**config.mk**
```make
export PLATFORM = asap7
export DESIGN_NAME = pwm_multi
export DESIGN_NICKNAME = d
export VERILOG_FILES = /design/src/rtl/pwm_multi.sv
export SDC_FILE = /design/constraint.sdc
export NUM_CORES = 1
export LEC_CHECK = 0
export BUFFER_PORTS_ARGS = -buffer_cell BUFx2_ASAP7_75t_R
export CAP_MARGIN = 20
export CORE_UTILIZATION = 60
export CORNER = TC
export DETAILED_ROUTE_END_ITERATION = 6
export PLACE_DENSITY = 0.83
export SYNTH_ARGS = -nofsm -noshare
export SYNTH_HDL_FRONTEND = slang
export SYNTH_SLANG_ARGS = --single-unit
export TNS_END_PERCENT = 20
```
**constraint.sdc**
```tcl
# times in ps, capacitances in fF
create_clock -name clk -period 480 [get_ports clk]
set_clock_uncertainty 10 [all_clocks]
set_input_delay 72 -clock clk [delete_from_list [all_inputs] [get_ports clk]]
set_output_delay 72 -clock clk [all_outputs]
set_load 1 [all_outputs]
```
**src/rtl/pwm_multi.sv**
```systemverilog
// ---------------------------------------------------------------------------
// pwm_multi: multi-channel PWM generator with one shared period counter and
// double-buffered per-channel duty values.
//
// A load strobe captures duty_in into a shadow bank. The shadow bank is copied
// into the active bank only at a period wrap, so a channel never sees a
// partially updated period. The counter advances on the 1 MHz tick_enable
// pulse from the divider. Every channel output and status flag is registered.
//
// Optional build macro:
//   PWM_PHASE_STAGGER_EN  When defined, channel k compares against
//                         (cnt + k*(PERIOD/NUM_CH)) mod PERIOD instead of cnt.
//                         This spreads the rising edges of the channels across
//                         the period.
//
// Parameters:
//   NUM_CH  number of channels (1..8)
//   DUTY_W  duty field width; 2^DUTY_W-1 must be >= PERIOD
//   PERIOD  ticks per PWM period (2..2^DUTY_W-1)
//   CNT_W   counter width, derived from PERIOD as a localparam
//
// Ports:
//   clk           system clock (25 MHz)
//   reset         synchronous, active-high reset
//   tick_enable   one-clk pulse per tick
//   duty_in       packed duties; channel k is at [k*DUTY_W +: DUTY_W]
//   load          one-clk strobe; captures duty_in into the shadow bank
//   out           registered PWM outputs, one bit per channel
//   period_start  one-clk pulse on the edge where the counter wraps to 0
//   pending       high while the shadow bank holds duties not yet applied
// ---------------------------------------------------------------------------
module pwm_multi #(
  parameter int unsigned NUM_CH = 2,
  parameter int unsigned DUTY_W = 7,
  parameter int unsigned PERIOD = 100
) (
  input  logic                     clk,
  input  logic                     reset,
  input  logic                     tick_enable,
  input  logic [NUM_CH*DUTY_W-1:0] duty_in,
  input  logic                     load,
  output logic [NUM_CH-1:0]        out,
  output logic                     period_start,
  output logic                     pending
);

  localparam int unsigned CNT_W = $clog2(PERIOD);

  logic [CNT_W-1:0]              cnt;
  logic [NUM_CH-1:0][DUTY_W-1:0] shadow;
  logic [NUM_CH-1:0][DUTY_W-1:0] active;
  logic                          wrap_c;
  logic [NUM_CH-1:0]             out_nxt_c;

  // The counter wraps on the tick that would otherwise take it to PERIOD.
  assign wrap_c = tick_enable && (cnt == CNT_W'(PERIOD - 1));

`ifdef PWM_PHASE_STAGGER_EN
  localparam int unsigned PH_STEP = PERIOD / NUM_CH;

  // Per-channel phase. cnt + offset is always below 2*PERIOD because the
  // offset is below PERIOD, so a single conditional subtract gives the modulo.
  always_comb begin
    logic [CNT_W:0]   sum;
    logic [CNT_W-1:0] phase;
    out_nxt_c = '0;
    sum       = '0;
    phase     = '0;
    for (int k = 0; k < NUM_CH; k++) begin
      sum   = (CNT_W + 1)'(cnt) + (CNT_W + 1)'(k * PH_STEP);
      phase = (sum >= (CNT_W + 1)'(PERIOD)) ? CNT_W'(sum - (CNT_W + 1)'(PERIOD))
                                             : CNT_W'(sum);
      out_nxt_c[k] = DUTY_W'(phase) < active[k];
    end
  end
`else
  // All channels share cnt, so rising edges coincide at cnt == 0.
  always_comb begin
    out_nxt_c = '0;
    for (int k = 0; k < NUM_CH; k++) begin
      out_nxt_c[k] = DUTY_W'(cnt) < active[k];
    end
  end
`endif

  // Counter, shadow/active banks, pending flag and registered outputs.
  always_ff @(posedge clk) begin
    if (reset) begin
      cnt          <= '0;
      shadow       <= '0;
      active       <= '0;
      pending      <= 1'b0;
      out          <= '0;
      period_start <= 1'b0;
    end else begin
      if (tick_enable) begin
        cnt <= wrap_c ? '0 : cnt + CNT_W'(1);
      end

      period_start <= wrap_c;

      // The wrap applies the shadow contents held before this edge, so a load
      // in the same cycle lands in the shadow bank for the following wrap.
      if (wrap_c && pending) begin
        active <= shadow;
      end

      if (load) begin
        shadow  <= duty_in;
        pending <= 1'b1;
      end else if (wrap_c) begin
        pending <= 1'b0;
      end

      out <= out_nxt_c;
    end
  end

endmodule

```
==> flow_metrics.py, run 1 <==
metrics = {
    "sta": {
        "finalCriticalPeriod_ps": 349.4,
        "final.period_utilization": 0.7279,
        "finalMaxSlewViolations": 0,
        "finalSetupTns_ps": 0,
        "max-slew-margin-rel": 0.2932,
        "worstMarginPinSlew_ps": 226.2,
        "finalHoldViolations": 0,
        "grt_setup_unrepaired": "false",
        "setup-violations-final": 0,
        "maxClockFrequency_ghz": 2.862,
    },
    "global_routing": {
        "grt_first_pass_wirelength_um": 617,
        "via_count_of_the_first_global_routing_pass": 1526,
        "grt_use_total": 0.06944,
        "grt_overflow_total": 0,
        "grt_max_degree": 37,
    },
    "route": {
        "m4_wirelength_um": 25,
        "wl_m3_um": 176,
        "m2_length_um": 139,
        "drt-pass1-iter-count": 3,
        "final_antenna_net_count": 0,
        "vias_per_cell": 6.129,
        "drc": 0,
        "routed_wirelength_um": 354,
        "vias": 1569,
        "drt-wirelength-per-cell_um": 1.383,
        "iteration_0_drc_markers": 34,
    },
    "setup_path": {
        "critical_path_peak_fanout": 28,
        "critical_path_start_end_classification": "reg2reg",
        "crit-reg2reg-capture": "active[4]$_SDFFE_PP0P_",
        "r2r_setup_slack_ps": 131,
        "worst_setup_path_end_kind": "flop",
        "crit_arrival_ps": 380,
        "timing.critical_path.max_delay_family": "simple AND/OR/NAND/NOR gates",
        "critical_path_cell_with_the_highest_stage_delay": "AND3x1_ASAP7_75t_R",
        "rr_startpoint": "cnt[5]$_SDFFE_PP0P_",
        "timing.critical_path.slowest_cell_delay_ps": 114,
        "critPathLaunchType": "flop",
        "reg2reg_depth": 4,
        "critical_path.cell_chain": "NOR2x2 > AND4x2 > AND3x1 > OA211x2",
        "crit_buf_inv": 0,
        "timing.critical_path.required_ps": 511,
    },
    "cells_and_area": {
        "areaGrowthSynthToFinish_pct": 9.569,
        "multi_input_comb_area_um2": 11.91,
        "seqCellArea_um2": 11.37,
        "final_util": 0.6971,
        "insertedDiodeCount": 0,
        "post_route_cells_drive_above_1_share": 0.4143,
        "final.fill_count": 207,
        "final_nets": 227,
    },
    "cts": {
        "cts_inserted_buffers": 5,
        "hold_buffers": 0,
        "cts-resized-gates": 0,
        "clock_path_buffers": 2,
        "cts_tree": "built",
        "cts_sink_count": 39,
        "postCtsSetupRepairBufs": 0,
        "cts-root-buf": "BUFx2_ASAP7_75t_R",
        "worst_skew_pair.late_latency_ps": 54,
        "clk_pin_slew_worst_paths_ps": 35,
        "cts.htree.levels": 2,
    },
    "yosys": {
        "synthDominantAreaCellType": "DFFHQNx1_ASAP7_75t_R",
        "synth.area.top_cells": "DFFHQNx1_ASAP7_75t_R (44%), OA211x2_ASAP7_75t_R (15%), NAND2x1_ASAP7_75t_R (10%), INVx1_ASAP7_75t_R (5.1%), XNOR2x2_ASAP7_75t_R (4.4%)",
        "netlist_area_um2": 25.60,
        "synthTopCellsByCount": "DFFHQNx1_ASAP7_75t_R (39), OA211x2_ASAP7_75t_R (32), INVx1_ASAP7_75t_R (30), NAND2x1_ASAP7_75t_R (30), AND2x2_ASAP7_75t_R (8)",
        "average_cell_area_after_synthesis_um2": 0.1347,
        "synth_seq_area_share": 0.4442,
        "yosys.area.top_type_share": 0.4442,
        "synth.lib_cells_used.distinct": 28,
        "syn_nets": 208,
        "synth_warnings": 1,
        "synth_instances": 190,
        "ys_dominant_reg_cell": "DFFHQNx1_ASAP7_75t_R",
        "postSynth.asyncResetShare": 0,
        "synth-seq-cells": 39,
        "synth_most_common_cell": "DFFHQNx1_ASAP7_75t_R",
    },
    "die": {
        "core_area_um2": 40.24,
        "die_area_um2": 72.80,
        "design.portCount": 22,
        "initial_core_util": 0.6362,
        "rows": 23,
        "die_x_um": 8.532,
        "chipHeight_um": 8.532,
    },
    "pwr": {
        "power_density_nw_per_um2": 5689,
        "power.leakage_nw": 26.02,
        "ir_drop_v": 0.001976,
    },
    "worst_hold_path": {
        "min_to": "out[1]$_SDFF_PP0_",
        "hp-class": "in2reg",
        "timing.hold.worst_path_depth": 2,
        "min-delay-start": "reset",
    },
    "outcome": {
        "run_status": "finished clean",
    },
    "run": {
        "timing.max_cap.violations": 0,
    },
    "placement": {
        "numPortBuffers": 21,
        "hpwl_um": 271.9,
        "place_congestion": 0.5163,
    },
}
-- sequential cells by signal, summed over array words and instances, names as in the netlist --
register,cells
active,14
period_start,1
shadow,14
pending,1
out,2
cnt,7
-- logic make-up (layout without fill, tap and decap cells) --
logic type	after synthesis	in the layout	share of synthesized area
DFF	39	39	0.4442
and+or+nand+nor	56	56	0.1982
AOI/OAI and AO/OA	45	45	0.2016
buffers and inverters	39	59	0.09055
adders and majority gates	3	3	0.01538
xor gates and xnor gates	8	8	0.05011
-- worst register-to-register path, stage by stage (launching register included) --
cell,delay (ps)
DFFHQNx1_ASAP7_75t_R,84
NOR2x2_ASAP7_75t_R,19
AND4x2_ASAP7_75t_R,43
AND3x1_ASAP7_75t_R,114
OA211x2_ASAP7_75t_R,67
-- cell usage in the layout (no fill, tap or decap) --
| master | n |
|---|---|
| AND2x2_ASAP7_75t_R | 8 |
| AND3x1_ASAP7_75t_R | 6 |
| AND4x1_ASAP7_75t_R | 1 |
| AND4x2_ASAP7_75t_R | 1 |
| AO21x1_ASAP7_75t_R | 5 |
| AO22x1_ASAP7_75t_R | 1 |
| AOI22x1_ASAP7_75t_R | 1 |
| BUFx2_ASAP7_75t_R | 27 |
| DFFHQNx1_ASAP7_75t_R | 39 |
| INVx1_ASAP7_75t_R | 30 |
| INVx3_ASAP7_75t_R | 2 |
| MAJx2_ASAP7_75t_R | 3 |
| NAND2x1_ASAP7_75t_R | 30 |
| NOR2x1_ASAP7_75t_R | 1 |
| NOR2x2_ASAP7_75t_R | 1 |
| OA211x2_ASAP7_75t_R | 32 |
| OA21x2_ASAP7_75t_R | 3 |
| OA22x2_ASAP7_75t_R | 1 |
| OAI21x1_ASAP7_75t_R | 1 |
| OAI22x1_ASAP7_75t_R | 1 |
| OR2x2_ASAP7_75t_R | 1 |
| OR3x1_ASAP7_75t_R | 4 |
| OR4x1_ASAP7_75t_R | 1 |
| OR5x1_ASAP7_75t_R | 2 |
| XNOR2x2_ASAP7_75t_R | 7 |
| XOR2x2_ASAP7_75t_R | 1 |
-- per-stage QoR --
step / std cells / hold slack [ps] / instance area [um^2] / worst slack, ps / total power (W)
global placement: 248 / 65.58 / 27.47 / 140.5 / 0.0001177
detailed placement: 248 / 65.97 / 27.47 / 135.5 / 0.0001181
CTS: 256 / 19.74 / 28.05 / 133.5 / 0.0001598
floorplan: 190 / 57.33 / 25.60 / 219.4 / 0.0001145
finish: 256 / 21.14 / 28.05 / 130.6 / 0.0001596
global route: 256 / 18.53 / 28.05 / 120.2 / 0.0001634
-- worst max path at each step --
stage,start,endpoint,slack (ps),cells after the start
floorplan,cnt[5]$_SDFFE_PP0P_,active[0]$_SDFFE_PP0P_,219,7
global placement,tick_enable,active[5]$_SDFFE_PP0P_,140,4
detailed placement,cnt[5]$_SDFFE_PP0P_,active[4]$_SDFFE_PP0P_,136,4
CTS,cnt[5]$_SDFFE_PP0P_,active[8]$_SDFFE_PP0P_,134,4
global route,cnt[5]$_SDFFE_PP0P_,active[8]$_SDFFE_PP0P_,120,4
finish,cnt[5]$_SDFFE_PP0P_,active[4]$_SDFFE_PP0P_,131,4
-- where the power goes --
group	switching [W]	internal, W	leakage, nW
sequential	0.00000276	0.0000985	8.67
clock	0.0000314	0.0000144	0.563
combinational	0.00000549	0.00000704	16.8
-- routing by layer --
metal  global-route usage  vias to the layer above  share of wire
M1                      -                      674              -
M2                 0.1391                      832           0.39
M3                 0.1378                       48           0.50
M4                0.03546                       15          0.071
M5                0.02852                        0          0.037
M6                      0                        0              0
M7                      0                        -              0
-- area by class of cell --
type	count	share of cell area
timing repair buffer	21	0.05457
clock inverter	2	0.005198
clock buffer	6	0.01559
tap	46	0.04782
multi-input combinational	112	0.4246
inverter	30	0.04678
sequential	39	0.4054
Power figures use the tool's default switching activity.
==> inputs of run 2 (changes only) <==
--- a/config.mk
+++ b/config.mk
@@ -7,10 +7,10 @@
 export LEC_CHECK = 0
 export BUFFER_PORTS_ARGS = -buffer_cell BUFx2_ASAP7_75t_R
 export CAP_MARGIN = 20
-export CORE_UTILIZATION = 60
+export CORE_UTILIZATION = 52
 export CORNER = TC
 export DETAILED_ROUTE_END_ITERATION = 6
-export PLACE_DENSITY = 0.83
+export PLACE_DENSITY = 0.76
 export SYNTH_ARGS = -nofsm -noshare
 export SYNTH_HDL_FRONTEND = slang
 export SYNTH_SLANG_ARGS = --single-unit
==> constraint.sdc (replaced) <==
# times in ps, capacitances in fF
create_clock -name clk -period 299 [get_ports clk]
set_clock_uncertainty 10 [all_clocks]
set_input_delay 44.85 -clock clk [delete_from_list [all_inputs] [get_ports clk]]
set_output_delay 44.85 -clock clk [all_outputs]
set_load 1 [all_outputs]
==> run 2 against run 1 <==
Effect of this change: die area up 12%; count of clock-buffer cells in the layout up 2; fmax up 29%; sequential power up 60%; total power up 110%; sequential share of layout area down 2.0 points; wire length up 4.2%; register-to-register slack worse by 100 ps; largest power group unchanged.
==> flow_metrics.py, run 2 (synthesized netlist as in run 1, its figures left out) <==
metrics = {
    "sta": {
        "maxClockFrequency_ghz": 3.701,
        "finalSetupTns_ps": 0,
        "timing.final.ws_setup_ps": 28.78,
        "worstMarginPinSlew_ps": 79.74,
        "finalHoldViolations": 0,
        "finalCriticalPeriod_ps": 270.2,
        "grt_setup_unrepaired": "false",
        "setup-violations-final": 0,
        "final.period_utilization": 0.9038,
        "max-slew-margin-rel": 0.7508,
        "finalMaxSlewViolations": 0,
    },
    "setup_path": {
        "worst_setup_path_end_kind": "flop",
        "crit_top_cell": "AND3x1_ASAP7_75t_R",
        "critPathLaunchType": "flop",
        "critical_path_peak_fanout": 28,
        "critical_path_start_end_classification": "reg2reg",
        "critical_path.cell_chain": "INVx1 > AND3x1 > AND3x1 > BUFx6f > NAND2x1 > OA211x2",
        "crit_arrival_ps": 312,
        "critical_path_cell_with_the_highest_stage_delay": "DFFHQNx1_ASAP7_75t_R",
        "timing.critical_path.slowest_cell_delay_ps": 71,
        "timing.critical_path.required_ps": 341,
    },
    "pwr": {
        "p_int_w": 0.0002667,
        "power.net_switching_w": 0.00006649,
        "total_power_w": 0.0003332,
        "netSwitchingFraction": 0.1995,
        "power.leakage_nw": 28.42,
        "p_comb_frac": 0.062,
        "power_density_nw_per_um2": 11290,
        "ir_drop_v": 0.003021,
        "share_seq_of_total_power": 0.488,
        "share_of_total_power_in_the_clock_network": 0.451,
    },
    "cts": {
        "cts.htree.levels": 2,
        "cts-resized-gates": 0,
        "worst_skew_pair.late_latency_ps": 54,
        "cts_sink_count": 39,
        "cts-root-buf": "BUFx2_ASAP7_75t_R",
        "cts_tree": "built",
        "clk_pin_slew_worst_paths_ps": 38,
        "clock_path_buffers": 2,
        "cts_inserted_buffers": 5,
    },
    "run": {
        "timing.max_cap.violations": 0,
    },
    "cells_and_area": {
        "areaGrowthSynthToFinish_pct": 15.26,
        "stdcell_count": 265,
        "post_route_cells_drive_above_1_share": 0.4279,
        "largest_registers": "active x14, shadow x14, cnt x7",
        "mostFrequentLayoutCell": "DFFHQNx1_ASAP7_75t_R",
        "final_nets": 232,
        "final_design_area_no_fill_um2": 29.51,
        "insertedDiodeCount": 0,
        "layout.cells.most_common_list": "DFFHQNx1_ASAP7_75t_R (39), OA211x2_ASAP7_75t_R (32), INVx1_ASAP7_75t_R (30), NAND2x1_ASAP7_75t_R (30), BUFx2_ASAP7_75t_R (27)",
    },
    "global_routing": {
        "grt_max_degree": 29,
        "grt_overflow_total": 0,
        "grt_first_pass_wirelength_um": 632,
        "grt_use_total": 0.06257,
        "via_count_of_the_first_global_routing_pass": 1554,
    },
    "die": {
        "die_area_um2": 81.29,
        "rows": 25,
        "die_x_um": 9.016,
        "design.portCount": 22,
        "chipHeight_um": 9.016,
        "core_area_um2": 47.02,
        "initial_core_util": 0.5445,
    },
    "placement": {
        "placed_cells_incl_taps": 256,
        "post_dp_cell_area_um2": 27.99,
        "pre_cts_ws_ps": 40.25,
        "place_congestion": 0.4996,
        "hpwl_um": 294.5,
        "numPortBuffers": 21,
    },
    "route": {
        "drt-wirelength-per-cell_um": 1.392,
        "final_antenna_net_count": 0,
        "drt-pass1-iter-count": 4,
        "iteration_0_drc_markers": 59,
        "vias_per_cell": 6.045,
        "routed_wirelength_um": 369,
        "vias": 1602,
        "drc": 0,
    },
    "worst_hold_path": {
        "hp-class": "in2reg",
    },
    "outcome": {
        "run_status": "finished clean",
    },
}
-- run 2: routing by layer --
metal / vias up / global-route usage / routed length, um
M1: 684 / - / -
M2: 846 / 0.1282 / 136
M3: 58 / 0.1232 / 187
M4: 14 / 0.03021 / 32
M5: 0 / 0.02454 / 14
M6: 0 / 0 / 0
M7: - / 0 / 0
-- run 2: per-stage QoR --
step	utilization	hold slack (ps)
final	0.6276	5.760
after global routing	0.6276	0.3200
after CTS	0.6276	4.487
after detailed placement	0.5953	57.44
after global placement	0.5953	56.98
after floorplan	-	30.18
-- run 2: final timing paths --
path | from | to | slack (ps) | depth (start not counted)
worst max register to register | cnt[1]$_SDFFE_PP0P_ | active[10]$_SDFFE_PP0P_ | 29 | 6
worst min-delay path | duty_in[1] | shadow[1]$_SDFFE_PP0P_ | 6 | 2
worst max-delay path | cnt[1]$_SDFFE_PP0P_ | active[10]$_SDFFE_PP0P_ | 29 | 6
worst min register to register | active[0]$_SDFFE_PP0P_ | active[0]$_SDFFE_PP0P_ | 67 | 2
-- run 2: critical path, delay by kind of cell (launching register included) --
family                 cells  cell delay, ps
AOI/OAI and AO/OA          1              37
and+or+nand+nor            3              91
DFF                        1              71
buffers and inverters      2              51
-- run 2: power groups by stage --
stage          Combinational, W  Clock (W)  Sequential [W]
4_1_cts               0.0000208   0.000151        0.000163
3_3_place_gp          0.0000200          0        0.000169
6_report              0.0000206   0.000150        0.000162
3_5_place_dp          0.0000205          0        0.000169
2_1_floorplan         0.0000150          0        0.000169
5_1_grt               0.0000218   0.000156        0.000163
-- run 2: final cells by class --
type	count	area, um^2
Clock buffer	8	1.443
Fill cell	245	17.51
Inverter	30	1.312
Multi-Input combinational cell	112	11.91
Sequential cell	39	11.37
Tap cell	50	1.458
Timing Repair Buffer	26	2.012
-- run 2: repair_timing --
| action | CTS | global route |
|---|---|---|
| endpoints found under the hold margin | 2 | 0 |
| endpoints found under the setup margin | 0 | 0 |
| setup buffers | 0 | 0 |
| hold buffers | 1 | 0 |
==> inputs of run 3 (changes only) <==
--- a/config.mk
+++ b/config.mk
@@ -7,6 +7,7 @@
 export LEC_CHECK = 0
 export BUFFER_PORTS_ARGS = -buffer_cell BUFx2_ASAP7_75t_R
 export CAP_MARGIN = 20
+export CORE_ASPECT_RATIO = 1.5
 export CORE_UTILIZATION = 52
 export CORNER = TC
 export DETAILED_ROUTE_END_ITERATION = 6
==> run 3 against run 2 <==
Effect of this change: cell count rose by 4.9%; wire length fell by 2.2%; hold slack better by 1.1 ps; clock power is 21% lower; final area increased by 0.44%; critical path depth stayed put; critical endpoint is now active[11]$_SDFFE_PP0P_.
==> flow_metrics.py, run 3 (synthesized netlist as in run 1, its figures left out) <==
metrics = {
    "cts": {
        "cts_tree": "built",
        "cts_sink_count": 39,
        "worst_skew_pair.late_latency_ps": 53,
        "cts.htree.levels": 2,
        "postCtsSetupRepairBufs": 0,
        "cts-resized-gates": 0,
        "hold_buffers": 1,
        "cts-root-buf": "BUFx2_ASAP7_75t_R",
        "cts_inserted_buffers": 5,
        "clock_path_buffers": 2,
        "clk_pin_slew_worst_paths_ps": 37,
    },
    "route": {
        "drt-pass1-iter-count": 3,
        "routed_wirelength_um": 361,
        "drc": 0,
        "vias": 1594,
        "drt-wirelength-per-cell_um": 1.299,
        "vias_per_cell": 5.734,
        "iteration_0_drc_markers": 25,
        "final_antenna_net_count": 0,
    },
    "setup_path": {
        "worst_setup_path_end_kind": "flop",
        "critPathLaunchType": "flop",
        "crit_arrival_ps": 307,
        "crit_top_cell": "AND3x1_ASAP7_75t_R",
        "critical_path_cell_with_the_highest_stage_delay": "DFFHQNx1_ASAP7_75t_R",
        "timing.critical_path.required_ps": 340,
        "critical_path.cell_chain": "INVx1 > AND3x1 > AND3x1 > BUFx6f > NAND2x1 > OA211x2",
        "crit_buf_inv": 2,
        "critical_path_peak_fanout": 28,
        "r2r_setup_slack_ps": 33,
        "critical_path_start_end_classification": "reg2reg",
        "timing.critical_path.max_delay_family": "simple AND/OR/NAND/NOR gates",
        "timing.critical_path.slowest_cell_delay_ps": 71,
    },
    "die": {
        "die_x_um": 7.729,
        "design.portCount": 22,
        "chipHeight_um": 10.59,
        "die_area_um2": 81.88,
        "initial_core_util": 0.5395,
        "rows": 31,
        "core_area_um2": 47.46,
    },
    "worst_hold_path": {
        "hp-class": "in2reg",
    },
    "cells_and_area": {
        "areaGrowthSynthToFinish_pct": 15.78,
        "final_nets": 233,
        "stdcell_count": 278,
        "largest_registers": "active x14, shadow x14, cnt x7",
        "mostFrequentLayoutCell": "DFFHQNx1_ASAP7_75t_R",
        "layout.cells.most_common_list": "DFFHQNx1_ASAP7_75t_R (39), OA211x2_ASAP7_75t_R (32), INVx1_ASAP7_75t_R (30), NAND2x1_ASAP7_75t_R (30), BUFx2_ASAP7_75t_R (28)",
        "insertedDiodeCount": 0,
        "post_route_cells_drive_above_1_share": 0.4306,
    },
    "placement": {
        "hpwl_um": 287.1,
        "numPortBuffers": 21,
        "placed_cells_incl_taps": 269,
        "place_congestion": 0.4974,
        "pre_cts_ws_ps": 41.60,
    },
    "global_routing": {
        "grt_use_total": 0.05859,
        "grt_first_pass_wirelength_um": 625,
        "grt_overflow_total": 0,
        "via_count_of_the_first_global_routing_pass": 1541,
        "grt_max_degree": 29,
    },
    "sta": {
        "maxClockFrequency_ghz": 3.763,
        "finalHoldViolations": 0,
        "finalCriticalPeriod_ps": 265.7,
        "setup-violations-final": 0,
        "finalSetupTns_ps": 0,
        "timing.final.ws_setup_ps": 33.26,
        "finalMaxSlewViolations": 0,
        "max-slew-margin-rel": 0.7446,
        "worstMarginPinSlew_ps": 81.72,
        "final.period_utilization": 0.8888,
        "grt_setup_unrepaired": "false",
    },
    "outcome": {
        "run_status": "finished clean",
    },
    "run": {
        "timing.max_cap.violations": 0,
    },
    "pwr": {
        "total_power_w": 0.0003016,
        "ir_drop_v": 0.006814,
        "power_density_nw_per_um2": 10180,
        "power.leakage_nw": 28.09,
    },
}
-- run 3: metal layers --
| layer | wire length (um) | GRT usage |
|---|---|---|
| M7 | 0 | 0 |
| M6 | 0 | 0 |
| M5 | 12 | 0.02175 |
| M4 | 21 | 0.02446 |
| M3 | 196 | 0.1272 |
| M2 | 131 | 0.1101 |
-- run 3: where the power goes --
group / internal, W / switching (W) / total, W
Combinational: 0.0000118 / 0.00000899 / 0.0000208
Clock: 0.0000673 / 0.0000510 / 0.000118
Sequential: 0.000158 / 0.00000441 / 0.000162
-- run 3: layout make-up --
class | instances | area, um^2
multi-input cells | 112 | 11.91
clock buffers | 8 | 1.079
repair buffers | 27 | 2.158
fillers | 252 | 17.82
well taps | 62 | 1.808
inverters | 30 | 1.312
flip-flops and latches | 39 | 11.37
-- run 3: path summary, 6_finish.rpt --
path,startpoint,endpoint,depth (start not counted)
hold / removal,duty_in[1],shadow[1]$_SDFFE_PP0P_,2
setup reg to reg,cnt[0]$_SDFFE_PP0P_,active[11]$_SDFFE_PP0P_,6
setup / recovery,cnt[0]$_SDFFE_PP0P_,active[11]$_SDFFE_PP0P_,6
hold reg to reg,active[7]$_SDFFE_PP0P_,active[7]$_SDFFE_PP0P_,2
-- run 3: stage by stage --
stage	utilization	hold WS, ps	instance area, um^2
4_1_cts	0.6246	5.983	29.64
3_5_place_dp	0.6003	57.70	28.49
5_1_grt	0.6246	2.845	29.64
6_report	0.6246	6.886	29.64
2_1_floorplan	-	30.18	25.60
3_3_place_gp	0.6003	57.38	28.49
-- run 3: worst reg2reg max path, delay by kind of cell (launching register included) --
| family | cells | stage delay [ps] |
|---|---|---|
| simple gates | 3 | 94 |
| buf+inv | 2 | 52 |
| compound gates | 1 | 36 |
| flops | 1 | 71 |
